<file path="src/rtl/alu_arbiter_pkg.sv">
// rtl/alu_arbiter_pkg.sv - shared opcode, arbiter state and requester id types
package alu_arbiter_pkg;

  localparam int IMM_W = 3;

  typedef enum logic [3:0] {
    ADD = 4'h0,
    SUB = 4'h1,
    AND = 4'h2,
    OR  = 4'h3,
    XOR = 4'h4,
    NOT = 4'h5,
    LSH = 4'h6,
    RSH = 4'h7,
    BNZ = 4'h8,
    BIZ = 4'h9
  } op_mne;

  typedef enum logic [1:0] {
    IDLE = 2'd0,
    EXEC = 2'd1,
    RESP = 2'd2
  } arb_state_t;

  typedef logic req_id_t;

endpackage

</file>
<file path="src/rtl/ALU.sv">
// rtl/ALU.sv - combinational W-bit ALU with branch-condition output
module ALU
  import alu_arbiter_pkg::*;
#(
  parameter int W = 8
) (
  input  op_mne            Op,
  input  logic [W-1:0]     A,
  input  logic [W-1:0]     B,
  input  logic [IMM_W-1:0] Im,
  output logic [W-1:0]     Out,
  output logic             Branch
);

  always_comb begin
    Out    = '0;
    Branch = 1'b0;
    case (Op)
      ADD:     Out = A + B;
      SUB:     Out = A - B;
      AND:     Out = A & B;
      OR:      Out = A | B;
      XOR:     Out = A ^ B;
      NOT:     Out = ~A;
      LSH:     Out = A << Im;
      RSH:     Out = A >> Im;
      // Branch ops only test A; Out stays 0.
      BNZ:     Branch = (A != '0);
      BIZ:     Branch = (A == '0);
      default: begin
        Out    = '0;
        Branch = 1'b0;
      end
    endcase
  end

endmodule

</file>
<file path="src/rtl/alu_arbiter.sv">
// rtl/alu_arbiter.sv - two-port round-robin sequencer sharing one ALU
module alu_arbiter
  import alu_arbiter_pkg::*;
#(
  parameter int W    = 8,
  parameter int NREQ = 2
) (
  input  logic             Clk,
  input  logic             Reset,
  input  logic             Req0,
  input  logic             Req1,
  input  logic [3:0]       Op0,
  input  logic [3:0]       Op1,
  input  logic [W-1:0]     A0,
  input  logic [W-1:0]     A1,
  input  logic [W-1:0]     B0,
  input  logic [W-1:0]     B1,
  input  logic [IMM_W-1:0] Im0,
  input  logic [IMM_W-1:0] Im1,
  output logic             Gnt0,
  output logic             Gnt1,
  output logic             Done0,
  output logic             Done1,
  output logic [W-1:0]     Result,
  output logic             BranchOut,
  output logic             Busy
);

  arb_state_t       state, state_d;
  req_id_t          ptr_q, win_q, pick;
  op_mne            op_q;
  logic [W-1:0]     a_q, b_q;
  logic [IMM_W-1:0] im_q;
  logic [NREQ-1:0]  gnt_q, gnt_d, done_q, done_d;
  logic [W-1:0]     result_q, alu_out;
  logic             branch_q, alu_br, busy_q;
  logic             any_req;

  // Pointer only breaks ties; a lone requester always wins.
  function automatic req_id_t rr_pick(input logic r0, input logic r1, input req_id_t ptr);
    if (r0 && r1) return ptr;
    else if (r1)  return 1'b1;
    else          return 1'b0;
  endfunction

  assign any_req = Req0 | Req1;
  assign pick    = rr_pick(Req0, Req1, ptr_q);

  always_ff @(posedge Clk) begin
    if (Reset) begin
      state    <= IDLE;
      ptr_q    <= 1'b0;
      win_q    <= 1'b0;
      op_q     <= ADD;
      a_q      <= '0;
      b_q      <= '0;
      im_q     <= '0;
      gnt_q    <= '0;
      done_q   <= '0;
      result_q <= '0;
      branch_q <= 1'b0;
      busy_q   <= 1'b0;
    end else begin
      state  <= state_d;
      gnt_q  <= gnt_d;
      done_q <= done_d;
      busy_q <= (state_d != IDLE);
      if (state == IDLE && any_req) begin
        win_q <= pick;
        op_q  <= op_mne'(pick ? Op1 : Op0);
        a_q   <= pick ? A1 : A0;
        b_q   <= pick ? B1 : B0;
        im_q  <= pick ? Im1 : Im0;
      end
      if (state == EXEC) begin
        result_q <= alu_out;
        branch_q <= alu_br;
      end
      if (state == RESP) ptr_q <= ~win_q;
    end
  end

  always_comb begin
    state_d = state;
    case (state)
      IDLE:    if (any_req) state_d = EXEC;
      EXEC:    state_d = RESP;
      RESP:    state_d = IDLE;
      default: state_d = IDLE;
    endcase
  end

  // Next values of the registered grant/done pulses.
  always_comb begin
    gnt_d  = '0;
    done_d = '0;
    if (state == IDLE && any_req) gnt_d[pick] = 1'b1;
    if (state == EXEC) done_d[win_q] = 1'b1;
  end

  ALU #(.W(W)) u_alu (
    .Op     (op_q),
    .A      (a_q),
    .B      (b_q),
    .Im     (im_q),
    .Out    (alu_out),
    .Branch (alu_br)
  );

  assign Gnt0      = gnt_q[0];
  assign Gnt1      = gnt_q[1];
  assign Done0     = done_q[0];
  assign Done1     = done_q[1];
  assign Result    = result_q;
  assign BranchOut = branch_q;
  assign Busy      = busy_q;

endmodule

</file>
<file path="config.mk">
export PLATFORM = asap7
export DESIGN_NAME = alu_arbiter
export DESIGN_NICKNAME = d
export VERILOG_FILES = /design/src/rtl/alu_arbiter_pkg.sv /design/src/rtl/ALU.sv /design/src/rtl/alu_arbiter.sv
export SDC_FILE = /design/constraint.sdc
export NUM_CORES = 1
export LEC_CHECK = 0
export BUFFER_PORTS_ARGS = -buffer_cell BUFx4_ASAP7_75t_R
export CAP_MARGIN = 20
export CELL_PAD_IN_SITES_DETAIL_PLACEMENT = 0
export CELL_PAD_IN_SITES_GLOBAL_PLACEMENT = 1
export CORE_UTILIZATION = 45
export CORNER = TC
export CTS_CLUSTER_DIAMETER = 40
export DETAILED_ROUTE_END_ITERATION = 16
export HOLD_SLACK_MARGIN = 3.0
export PLACE_DENSITY = 0.88
export RECOVER_POWER = 100
export SETUP_SLACK_MARGIN = 50.0
export SYNTH_ARGS = -nofsm -noshare
export SYNTH_HDL_FRONTEND = slang
export SYNTH_SLANG_ARGS = --single-unit
</file>
<file path="constraint.sdc">
# times in ps, capacitances in fF
create_clock -name Clk -period 610 [get_ports Clk]
set_input_delay 0 -clock Clk [delete_from_list [all_inputs] [get_ports Clk]]
set_output_delay 0 -clock Clk [all_outputs]
set_load 0.5 [all_outputs]
</file>
<file path="asap7_excerpts/config.mk">
# Some lines of asap7/config.mk
# A value set with ?= is a default, which the design's own settings replace.
export DONT_USE_CELLS          = *x1p*_ASAP7* *xp*_ASAP7*
export DONT_USE_CELLS          += SDF* ICG*
export IO_PLACER_H             ?= M4
export IO_PLACER_V             ?= M5
export MIN_ROUTING_LAYER       ?= M2
export MIN_CLK_ROUTING_LAYER   ?= M4
export MAX_ROUTING_LAYER       ?= M7
</file>
<file path="asap7_excerpts/tech.lef">
# Some lines of asap7/lef/asap7_tech_1x_201209.lef
LAYER M2
  TYPE ROUTING ;
  DIRECTION HORIZONTAL ;
  WIDTH 0.018 ;
  PITCH 0.045 0.036 ;
END M2
LAYER M3
  TYPE ROUTING ;
  DIRECTION VERTICAL ;
  PITCH 0.036 ;
  WIDTH 0.018 ;
END M3
LAYER M4
  TYPE ROUTING ;
  DIRECTION HORIZONTAL ;
  PITCH 0.048 ;
  WIDTH 0.024 ;
END M4
LAYER M5
  TYPE ROUTING ;
  DIRECTION VERTICAL ;
  PITCH 0.048 ;
  WIDTH 0.024 ;
END M5
LAYER M6
  TYPE ROUTING ;
  DIRECTION HORIZONTAL ;
  PITCH 0.064 ;
  WIDTH 0.032 ;
END M6
LAYER M7
  TYPE ROUTING ;
  DIRECTION VERTICAL ;
  PITCH 0.064 ;
  WIDTH 0.032 ;
  TYPE ROUTING ;
  DIRECTION VERTICAL ;
END M7
# Some lines of asap7/lef/asap7sc7p5t_28_R_1x_220121a.lef
SITE asap7sc7p5t
  CLASS CORE ;
  SIZE 0.054 BY 0.270 ;
END asap7sc7p5t
</file>
<file path="asap7_excerpts/setRC.tcl">
# Some lines of asap7/setRC.tcl
# Resistance in kohm and capacitance in fF, per um of wire. Final timing uses extracted values instead.
set_layer_rc -layer M2 -resistance 4.62311E-02 -capacitance 1.84542E-01
set_layer_rc -layer M3 -resistance 3.63251E-02 -capacitance 1.53955E-01
set_layer_rc -layer M4 -resistance 2.03083E-02 -capacitance 1.89434E-01
set_layer_rc -layer M5 -resistance 1.93005E-02 -capacitance 1.71593E-01
set_layer_rc -layer M6 -resistance 1.18619E-02 -capacitance 1.76146E-01
set_layer_rc -layer M7 -resistance 1.25311E-02 -capacitance 1.47030E-01
set_wire_rc -signal -resistance 3.23151E-02 -capacitance 1.73323E-01
set_wire_rc -clock -resistance 5.13971E-02 -capacitance 1.44549E-01
</file>
<file path="asap7_excerpts/cells.lib">
/* Excerpt of the cell library that the flow read, with its values unchanged. Cells: for some kinds
   of gate, the type with the most total area after synthesis. Some cells of the worst setup path
   after synthesis are included. Some of that path's arcs have their delay table, with only the
   index points near the path's slews and loads. Of an arc's conditions, only those that set its
   delay on the path are kept. Units and nominal conditions, the same in each file, are given once.
   Other cells, attributes and tables are omitted. */
/* asap7/lib/NLDM/asap7sc7p5t_AO_RVT_TT_nldm_211120.lib.gz */
library (asap7sc7p5t_AO_RVT_TT_nldm_211120) {
  delay_model : table_lookup;
  capacitive_load_unit (1,ff);
  leakage_power_unit : "1pW";
  time_unit : "1ps";
  voltage_unit : "1V";
  nom_temperature : 25;
  nom_voltage : 0.7;
  operating_conditions (PVT_0P7V_25C) {
    process : 1;
    temperature : 25;
    voltage : 0.7;
  }
  lu_table_template (delay_template_7x7_x1) {
    variable_1 : input_net_transition;
    variable_2 : total_output_net_capacitance;
  }
  cell (AO21x1_ASAP7_75t_R) {
    area : 0.08748;
    leakage_power () {
      value : 121.333;
    }
    pin (Y) {
      direction : output;
      function : "(A1 * A2) + (B)";
      timing () {
        related_pin : "A2";
        timing_sense : positive_unate;
        timing_type : combinational;
        cell_rise (delay_template_7x7_x1) {
          index_1 ("5, 10, 20");
          index_2 ("0.72, 1.44, 2.88");
          values ( \
            "16.8038, 20.1051, 26.1078", \
            "18.3292, 21.6238, 27.6304", \
            "21.2231, 24.5057, 30.5382" \
          );
        }
      }
    }
    pin (A1) {
      direction : input;
      capacitance : 0.556025;
    }
    pin (A2) {
      direction : input;
      capacitance : 0.57002;
    }
    pin (B) {
      direction : input;
      capacitance : 0.570737;
    }
  }
}
/* asap7/lib/NLDM/asap7sc7p5t_INVBUF_RVT_TT_nldm_220122.lib.gz */
library (asap7sc7p5t_INVBUF_RVT_TT_nldm_211120) {
  lu_table_template (delay_template_7x7_x1) {
    variable_1 : input_net_transition;
    variable_2 : total_output_net_capacitance;
  }
  cell (BUFx6f_ASAP7_75t_R) {
    area : 0.1458;
    pin (Y) {
      direction : output;
      function : "A";
      timing () {
        related_pin : "A";
        timing_sense : positive_unate;
        timing_type : combinational;
        cell_rise (delay_template_7x7_x1) {
          index_1 ("5, 10, 20");
          index_2 ("2.88, 5.76, 11.52");
          values ( \
            "14.6889, 17.1104, 21.3629", \
            "16.4199, 18.8364, 23.095", \
            "19.7255, 22.1322, 26.3731" \
          );
        }
      }
    }
    pin (A) {
      direction : input;
      capacitance : 1.20287;
    }
  }
}
/* asap7/lib/NLDM/asap7sc7p5t_OA_RVT_TT_nldm_211120.lib.gz */
library (asap7sc7p5t_OA_RVT_TT_nldm_211120) {
  lu_table_template (delay_template_7x7_x1) {
    variable_1 : input_net_transition;
    variable_2 : total_output_net_capacitance;
  }
  cell (OA211x2_ASAP7_75t_R) {
    area : 0.11664;
    leakage_power () {
      value : 158.446;
    }
    pin (Y) {
      direction : output;
      function : "(A1 * B * C) + (A2 * B * C)";
      timing () {
        related_pin : "B";
        timing_sense : positive_unate;
        timing_type : combinational;
        when : "(A1 * A2 * C)";
        cell_fall (delay_template_7x7_x1) {
          index_1 ("5, 10");
          index_2 ("1.44, 2.88, 5.76");
          values ( \
            "35.09, 39.0991, 45.5272", \
            "36.8354, 40.8781, 47.2683" \
          );
        }
      }
    }
    pin (A1) {
      direction : input;
      capacitance : 0.488092;
    }
    pin (A2) {
      direction : input;
      capacitance : 0.516908;
    }
    pin (B) {
      direction : input;
      capacitance : 0.393812;
    }
    pin (C) {
      direction : input;
      capacitance : 0.404454;
    }
  }
}
/* asap7/lib/NLDM/asap7sc7p5t_SEQ_RVT_TT_nldm_220123.lib */
library (asap7sc7p5t_SEQ_RVT_TT_nldm_220123) {
  lu_table_template (delay_template_7x7) {
    variable_1 : input_net_transition;
    variable_2 : total_output_net_capacitance;
  }
  cell (DFFHQNx1_ASAP7_75t_R) {
    area : 0.2916;
    leakage_power () {
      value : 229.737;
    }
    pin (QN) {
      direction : output;
      function : "IQN";
      timing () {
        related_pin : "CLK";
        timing_sense : non_unate;
        timing_type : rising_edge;
        cell_rise (delay_template_7x7) {
          index_1 ("5, 10, 20");
          index_2 ("1.44, 2.88, 5.76");
          values ( \
            "51.7585, 59.6949, 73.0025", \
            "53.4897, 61.4278, 74.7336", \
            "56.7494, 64.6866, 77.9935" \
          );
        }
      }
    }
    pin (CLK) {
      direction : input;
      capacitance : 0.474736;
    }
    pin (D) {
      direction : input;
      capacitance : 0.558822;
    }
    ff (IQN,IQNN) {
      clocked_on : "CLK";
      next_state : "!D";
    }
  }
}
/* asap7/lib/NLDM/asap7sc7p5t_SIMPLE_RVT_TT_nldm_211120.lib.gz */
library (asap7sc7p5t_SIMPLE_RVT_TT_nldm_211120) {
  lu_table_template (delay_template_7x7_x1) {
    variable_1 : input_net_transition;
    variable_2 : total_output_net_capacitance;
  }
  cell (AND2x2_ASAP7_75t_R) {
    area : 0.08748;
    leakage_power () {
      value : 149.786;
    }
    pin (Y) {
      direction : output;
      function : "(A * B)";
    }
    pin (A) {
      direction : input;
      capacitance : 0.483326;
    }
    pin (B) {
      direction : input;
      capacitance : 0.526322;
    }
  }
  cell (AND3x2_ASAP7_75t_R) {
    area : 0.10206;
    pin (Y) {
      direction : output;
      function : "(A * B * C)";
      timing () {
        related_pin : "B";
        timing_sense : positive_unate;
        timing_type : combinational;
        cell_rise (delay_template_7x7_x1) {
          index_1 ("40, 80");
          index_2 ("1.44, 2.88, 5.76");
          values ( \
            "35.785, 40.0174, 47.0362", \
            "42.7308, 47.1305, 54.3106" \
          );
        }
      }
    }
    pin (A) {
      direction : input;
      capacitance : 0.590458;
    }
    pin (B) {
      direction : input;
      capacitance : 0.550805;
    }
    pin (C) {
      direction : input;
      capacitance : 0.584114;
    }
  }
  cell (MAJx2_ASAP7_75t_R) {
    area : 0.13122;
    pin (Y) {
      direction : output;
      function : "(A * B) + (A * C) + (B * C)";
      timing () {
        related_pin : "C";
        timing_sense : positive_unate;
        timing_type : combinational;
        when : "(!A * B)";
        cell_fall (delay_template_7x7_x1) {
          index_1 ("5, 10, 20, 40");
          index_2 ("1.44, 2.88, 5.76");
          values ( \
            "27.1026, 30.654, 36.5086", \
            "28.7274, 32.2831, 38.1369", \
            "31.6061, 35.1627, 41.0159", \
            "36.8218, 40.3671, 46.2383" \
          );
        }
      }
    }
    pin (A) {
      direction : input;
      capacitance : 0.597618;
    }
    pin (B) {
      direction : input;
      capacitance : 1.12771;
    }
    pin (C) {
      direction : input;
      capacitance : 0.95901;
    }
  }
  cell (NAND2x1_ASAP7_75t_R) {
    area : 0.08748;
    leakage_power () {
      value : 91.2355;
    }
    pin (Y) {
      direction : output;
      function : "(!A) + (!B)";
    }
    pin (A) {
      direction : input;
      capacitance : 0.990183;
    }
    pin (B) {
      direction : input;
      capacitance : 0.990331;
    }
  }
  cell (OR4x1_ASAP7_75t_R) {
    area : 0.10206;
    pin (Y) {
      direction : output;
      function : "(A) + (B) + (C) + (D)";
      timing () {
        related_pin : "C";
        timing_sense : positive_unate;
        timing_type : combinational;
        cell_fall (delay_template_7x7_x1) {
          index_1 ("5, 10, 20");
          index_2 ("0.72, 1.44, 2.88");
          values ( \
            "35.9731, 40.037, 46.6531", \
            "37.0221, 41.0928, 47.6996", \
            "39.0437, 43.1296, 49.7185" \
          );
        }
      }
    }
    pin (A) {
      direction : input;
      capacitance : 0.596175;
    }
    pin (B) {
      direction : input;
      capacitance : 0.551855;
    }
    pin (C) {
      direction : input;
      capacitance : 0.547777;
    }
    pin (D) {
      direction : input;
      capacitance : 0.567232;
    }
  }
}
</file>
; Word level (Yosys, flattened, before mapping)
; Cells that the tools add are included.
[word_totals]
output_inout_bits = 14
regBits = 41
inputBits = 50
[op_classes]
reduce_logical = 11
muxes = 14
n_eq_ne = 11
n_shift = 2
n_lt_le_gt_ge = 4
n_addsub = 2
bitwise = 8
[op_table]
columns = op, count
row1 = $pmux W8 S8, 1
row2 = $eq A4 B3 Y1 const B, 4
row3 = $mux W8, 2
row4 = $add A8 B8 Y8, 1
row5 = $and A8 B8 Y8, 1
row6 = $eq A4 B2 Y1 const B, 2
row7 = $eq A4 B4 Y1 const B, 2
row8 = $logic_not A8 Y1, 1
row9 = $not A8 Y8, 1
row10 = $or A8 B8 Y8, 1
row11 = $reduce_bool A8 Y1, 1
row12 = $shl A8 B3 Y8, 1
row13 = $shr A8 B3 Y8, 1
row14 = $sub A8 B8 Y8, 1
row15 = $xor A8 B8 Y8, 1
row16 = $eq A4 B1 Y1 const B, 1
row17 = $logic_and A1 B1 Y1, 4
row18 = $logic_not A4 Y1, 1
row19 = $lt A1 B2 Y1 const B, 2
row20 = $mux W1, 4
row21 = $mux W4, 1
row22 = $pmux W2 S2, 1
row23 = $reduce_or A2 Y1, 2
row24 = $mux W3, 1
row25 = other kinds (10), 14

; Logic depth before layout (Yosys ltp)
[depth]
ltp_word = 6
ltp_mapped = 14
mapped_depth_nobuf = 11

; Modules after synthesis
; From an unflattened synthesis, not the netlist that was laid out.
[hier_totals]
cells_unflattened = 424
hier_area_um2 = 50.534
[by_module_without_submodules]
columns = mod, instances, area_per_inst_um2, cells_each
row1 = ALU, 1, 27.046, 260
row2 = alu_arbiter, 1, 23.488, 164

; Worst setup path before layout
; OpenSTA, ideal clock, no wires.
[synth_path]
path_kind = reg2reg
from = reg op_q[2]
to = reg result_q[6], in the netlist Result[6]
arrival_ps = 424.3
n_path_buf = 2
stages_incl_launch_ff = 14
setup_ps = 21.5
path_slack_ps = 164.2
synth_period_minus_slack_ps = 445.8
cell_sequence = DFFHQNx1 -> AND3x2 -> BUFx6f -> BUFx4f -> AO21x1 -> XNOR2x2 -> FAx1 -> AO21x1 -> AO221x1 -> OA211x2 -> MAJx2 -> AND2x2 -> OR4x1 -> NAND3x1
[synth_via]
elab_chain_cells = 2
[synth_lines]
columns = item, line_no
row1 = start: declaration, alu_arbiter.sv:31  ; op_mne op_q;
row2 = start signal: assignment, alu_arbiter.sv:70  ; op_q <= op_mne'(pick ? Op1 : Op0);
row3 = $eq A4 B3 Y1 (tied with other cells), ALU.sv:18  ; case (Op)
row4 = $pmux W8 S8 *, ALU.sv:18
row5 = end signal: assignment, alu_arbiter.sv:76  ; result_q <= alu_out;
row6 = end: declaration, alu_arbiter.sv:35  ; logic [W-1:0] result_q, alu_out;
; Every way passes the cells marked *; elsewhere a longest branch is shown, timed or not.
; A chain may end at the register's enable or synchronous reset.

; Final worst setup path
[layout_path]
from = reg op_q[3]
to = reg result_q[6], in the netlist Result[6]
; Same word-level chain as after synthesis.

; Cells and area after synthesis, for the excerpt's cell types
[synth_cell_usage]
columns = lib_cell, count, total_area_um2
row1 = DFFHQNx1, 41, 11.956
row2 = OA211x2, 49, 5.715
row3 = AO21x1, 50, 4.374
row4 = NAND2x1, 43, 3.762
row5 = AND2x2, 37, 3.237
row6 = OR4x1, 8, 0.816
row7 = BUFx6f, 2, 0.292
row8 = MAJx2, 2, 0.262
row9 = AND3x2, 1, 0.102
row10 = types not in the excerpt (33), 226, 21.433
row11 = all cells, 459, 51.949

; Worst setup path after synthesis, arc by arc
; OpenSTA, ideal clock, no wires.
[synth_launch]
path_kind = reg2reg
launch_clk_at_ps = 0.0
[synth_path_arcs]
columns = lib_cell, pins, edge_in_out, input_slew_ps, fanout, load_cap_fF, cell_delay_ps, t_out_ps
row1 = DFFHQNx1, CLK to QN, rise to rise, 0.0, 7, 4.40, 65.0, 65.0
row2 = AND3x2, B to Y, rise to rise, 49.6, 2, 1.64, 38.1, 103.1
row3 = BUFx6f, A to Y, rise to rise, 16.2, 10, 6.79, 21.6, 124.7
row4 = BUFx4f, A to Y, rise to rise, 14.3, 10, 5.55, 22.6, 147.3
row5 = AO21x1, A2 to Y, rise to rise, 16.3, 1, 0.94, 21.2, 168.5
row6 = XNOR2x2, B to Y, rise to rise, 13.1, 1, 2.00, 26.3, 194.8
row7 = FAx1, B to CON, rise to fall, 15.0, 4, 2.28, 28.0, 222.9
row8 = AO21x1, A2 to Y, fall to fall, 44.4, 1, 0.48, 28.0, 250.8
row9 = AO221x1, C to Y, fall to fall, 9.4, 1, 0.39, 28.8, 279.6
row10 = OA211x2, B to Y, fall to fall, 10.0, 1, 0.96, 35.5, 315.1
row11 = MAJx2, C to Y, fall to fall, 13.9, 2, 1.49, 30.0, 345.1
row12 = AND2x2, B to Y, fall to fall, 12.7, 2, 1.50, 21.8, 366.9
row13 = OR4x1, C to Y, fall to fall, 10.2, 1, 1.15, 39.5, 406.4
row14 = NAND3x1, C to Y, fall to rise, 17.1, 1, 0.56, 17.9, 424.3
[synth_path_end]
arrival_ps = 424.3
required_ps = 588.5
path_slack_ps = 164.2

==> results_dict.tcl <==
set metrics [dict create \
    run_status "finished, final reports clean" \
    clk_path_buf_depth 2 \
    cts_buffers 5 \
    grt_start_max_net_pins 36 \
    dp_hpwl_um 849 \
    drt-pass1-iter-count 4 \
    cp_max_fo 20 \
    slew_viol_final 0 \
    wirelength_mm 1.14 \
    die-area_um2 162 \
    portBuffers 63 \
    timing.fmax_mhz 2000 \
    timing.rr.start "op_q[3]" \
    cp-startpoint "op_q[3]" \
    ioPinCount 64 \
    cp-start-kind "flip-flop" \
    cp_slowest_cell "DFFHQNx1" \
    endpoint "Result[6]" \
    endpoint_kind "flip-flop" \
    ff2ff_path_depth 11 \
    clkSlewWorstSetupHoldPaths_ps 28 \
    place_area_um2 57.5 \
    final_cell_mix "BUFx4 (68), AO21x1 (50), OA211x2 (49), INVx1 (45), NAND2x1 (43)" \
    mostFrequentLayoutCell "BUFx4" \
    remaining_drc_errors 0 \
    slew_headroom_pct 42.5 \
    overflow 0 \
    max_cap_viol_count 0 \
    grt_pass1_wl_mm 1.86 \
    finalWeightedCongestion 0.593 \
    finalWorstPathRequiredPeriod_ps 500 \
    final_area_um2 60.4 \
    ant_nets 0 \
    finClkSkew_ps 3.79 \
    ys_ff_latch 41 \
    syn_to_final_growth_pct 16.3 \
    clock_latency_ps 59 \
    p_per_area_nw_per_um2 5360 \
    crit_type "flip-flop to flip-flop" \
    crit_path_cell_trace "AND3x1 -> AO21x1 -> XNOR2x2 -> FAx1 -> AO21x1 -> AO221x1 -> OA211x2 -> MAJx2 -> AND2x2 -> OR4x1 -> NAND3x1" \
    nets 566 \
    core_um2 113 \
    synthDistinctLibCells 42 \
    critPathBufInv 0 \
    whs_ps 2.76 \
    cp_top_family "simple AND/OR/NAND/NOR gates" \
    cts_sinks 41 \
    worstMarginPinSlew_ps 184 \
    wl_per_cell_um 1.93 \
    cpPeakStageDelay_ps 91 \
    post_cts_resized 0 \
    synthCells 459 \
    num_rows 39 \
    cellLeakagePower_nw 52.9 \
    final_util_pct 53.7 \
    dieHeight_um 12.7 \
    final.setup.worst_slack_ps 110 \
    antenna-diode-count 0 \
    vias 4188 \
    worstPathArrival_ps 546 \
    grt_usage_pct 8.54 \
    fin_tns_setup_ps 0 \
    root_buffer "BUFx4" \
    syn-mean-instance-area_um2 0.113 \
    synth.cell_area_um2 51.9 \
    fillers 571 \
    first_global_vias 3883 \
    crit_top_cell "AO21x1" \
    cts_setup_buffers 0 \
    fin_crit_sh_pct 81.9 \
    min_path_type "input port to flip-flop" \
    cts_tree "built" \
    async_reset_ff_share_pct 0 \
    r2r-end "Result[6]" \
    htreeDepth 2 \
    start_util_pct 46.1 \
    drt-initial-drc-count 135 \
    hold_viol 0 \
    synthFlopType "DFFHQNx1" \
    yosysWarnings 1 \
    post-place-ws_ps 141 \
    synth_seq_area_share_pct 23.0 \
    finalSetupViolCount 0 \
    routed_via_density 7.06 \
    rrSetupSlack_ps 110 \
    irDropWorstVdd_mv 2.10 \
    crit_required_ps 656 \
    die_w_um 12.7 \
    layout-drive-gt1-share_pct 46.8 \
    path_depth 11 \
    rsz0062_at_grt "false" \
    syn_nets 511 \
]
[Yosys cell counts (10+ instances only)]
| cell type | number | area, µm² |
|---|---|---|
| NOR2x1 | 13 | 1.14 |
| BUFx2 | 36 | 2.62 |
| AO21x1 | 50 | 4.37 |
| AND3x1 | 15 | 1.31 |
| AND2x2 | 37 | 3.24 |
| NAND2x1 | 43 | 3.76 |
| DFFHQNx1 | 41 | 12.0 |
| OA21x2 | 24 | 2.45 |
| INVx1 | 44 | 1.92 |
| XNOR2x2 | 10 | 1.60 |
| OA211x2 | 49 | 5.72 |
| AND4x1 | 11 | 1.12 |
[what timing repair did]
item / in CTS / in global routing
hold endpoints to repair: 30 / 0
hold buffers: 25 / 0
endpoints found under the setup margin: 0 / 0
[metrics by stage]
step           std cells  total power, mW
3_5_place_dp         560            0.260
3_3_place_gp         560            0.259
4_1_cts              593            0.323
6_report             593            0.324
2_1_floorplan        459            0.241
5_1_grt              593            0.334
[cell families after synthesis]
family	synth area share, %
AOI/OAI and AO/OA	33.5
and+or+nand+nor	26.5
buffers and inverters	10.3
DFF	23.0
xor gates and xnor gates	5.33
adders and majority gates	1.29
[state kept, by name, summed over array words and instances, names as in the netlist]
| register | cells |
|---|---|
| BranchOut | 1 |
| a_q | 8 |
| im_q | 3 |
| ptr_q | 1 |
| b_q | 8 |
| Result | 8 |
| op_q | 4 |
| Busy | 1 |
| gnt_q | 2 |
| state | 2 |
| done_q | 2 |
| win_q | 1 |
[worst min-delay path by stage]
stage,end,cells after the start,slack (ps),start
global placement,state[0],2,39,Reset
global route,Result[6],5,5,Reset
floorplan,state[0],2,15,Req0
CTS,Result[6],5,3,Reset
detailed placement,state[0],2,38,Reset
finish,Result[6],5,3,Reset
[worst reg2reg max path, stage delays in order (launching register included)]
cell      delay, ps
DFFHQNx1         91
AND3x1           91
AO21x1           39
XNOR2x2          28
FAx1             30
AO21x1           29
AO221x1          30
OA211x2          37
MAJx2            31
AND2x2           24
OR4x1            40
NAND3x1          19
[where the power goes]
part	switching, mW	total [mW]	internal, mW
sequential	0.0181	0.110	0.0919
combinational	0.0660	0.150	0.0839
clock	0.0308	0.0637	0.0329
total	0.115	0.324	0.209
[area by class of cell]
class / instances / area, µm² / area share (%)
timing repair buffer: 91 / 8.50 / 14.1
sequential: 41 / 12.0 / 19.8
clock buffer: 6 / 0.948 / 1.57
inverter: 45 / 1.97 / 3.26
clock inverter: 2 / 0.175 / 0.290
tap: 78 / 2.27 / 3.76
multi-input combinational: 330 / 34.6 / 57.3
[per-layer routing]
layer	GRT usage [%]	wire (µm)	vias to the layer above
M1	-	-	1717
M2	20.9	474	2179
M3	16.5	533	267
M4	2.21	109	25
M5	2.13	25	0
M6	0	0	0
M7	0	0	-
No activity file was read; power rests on OpenSTA's default activity.
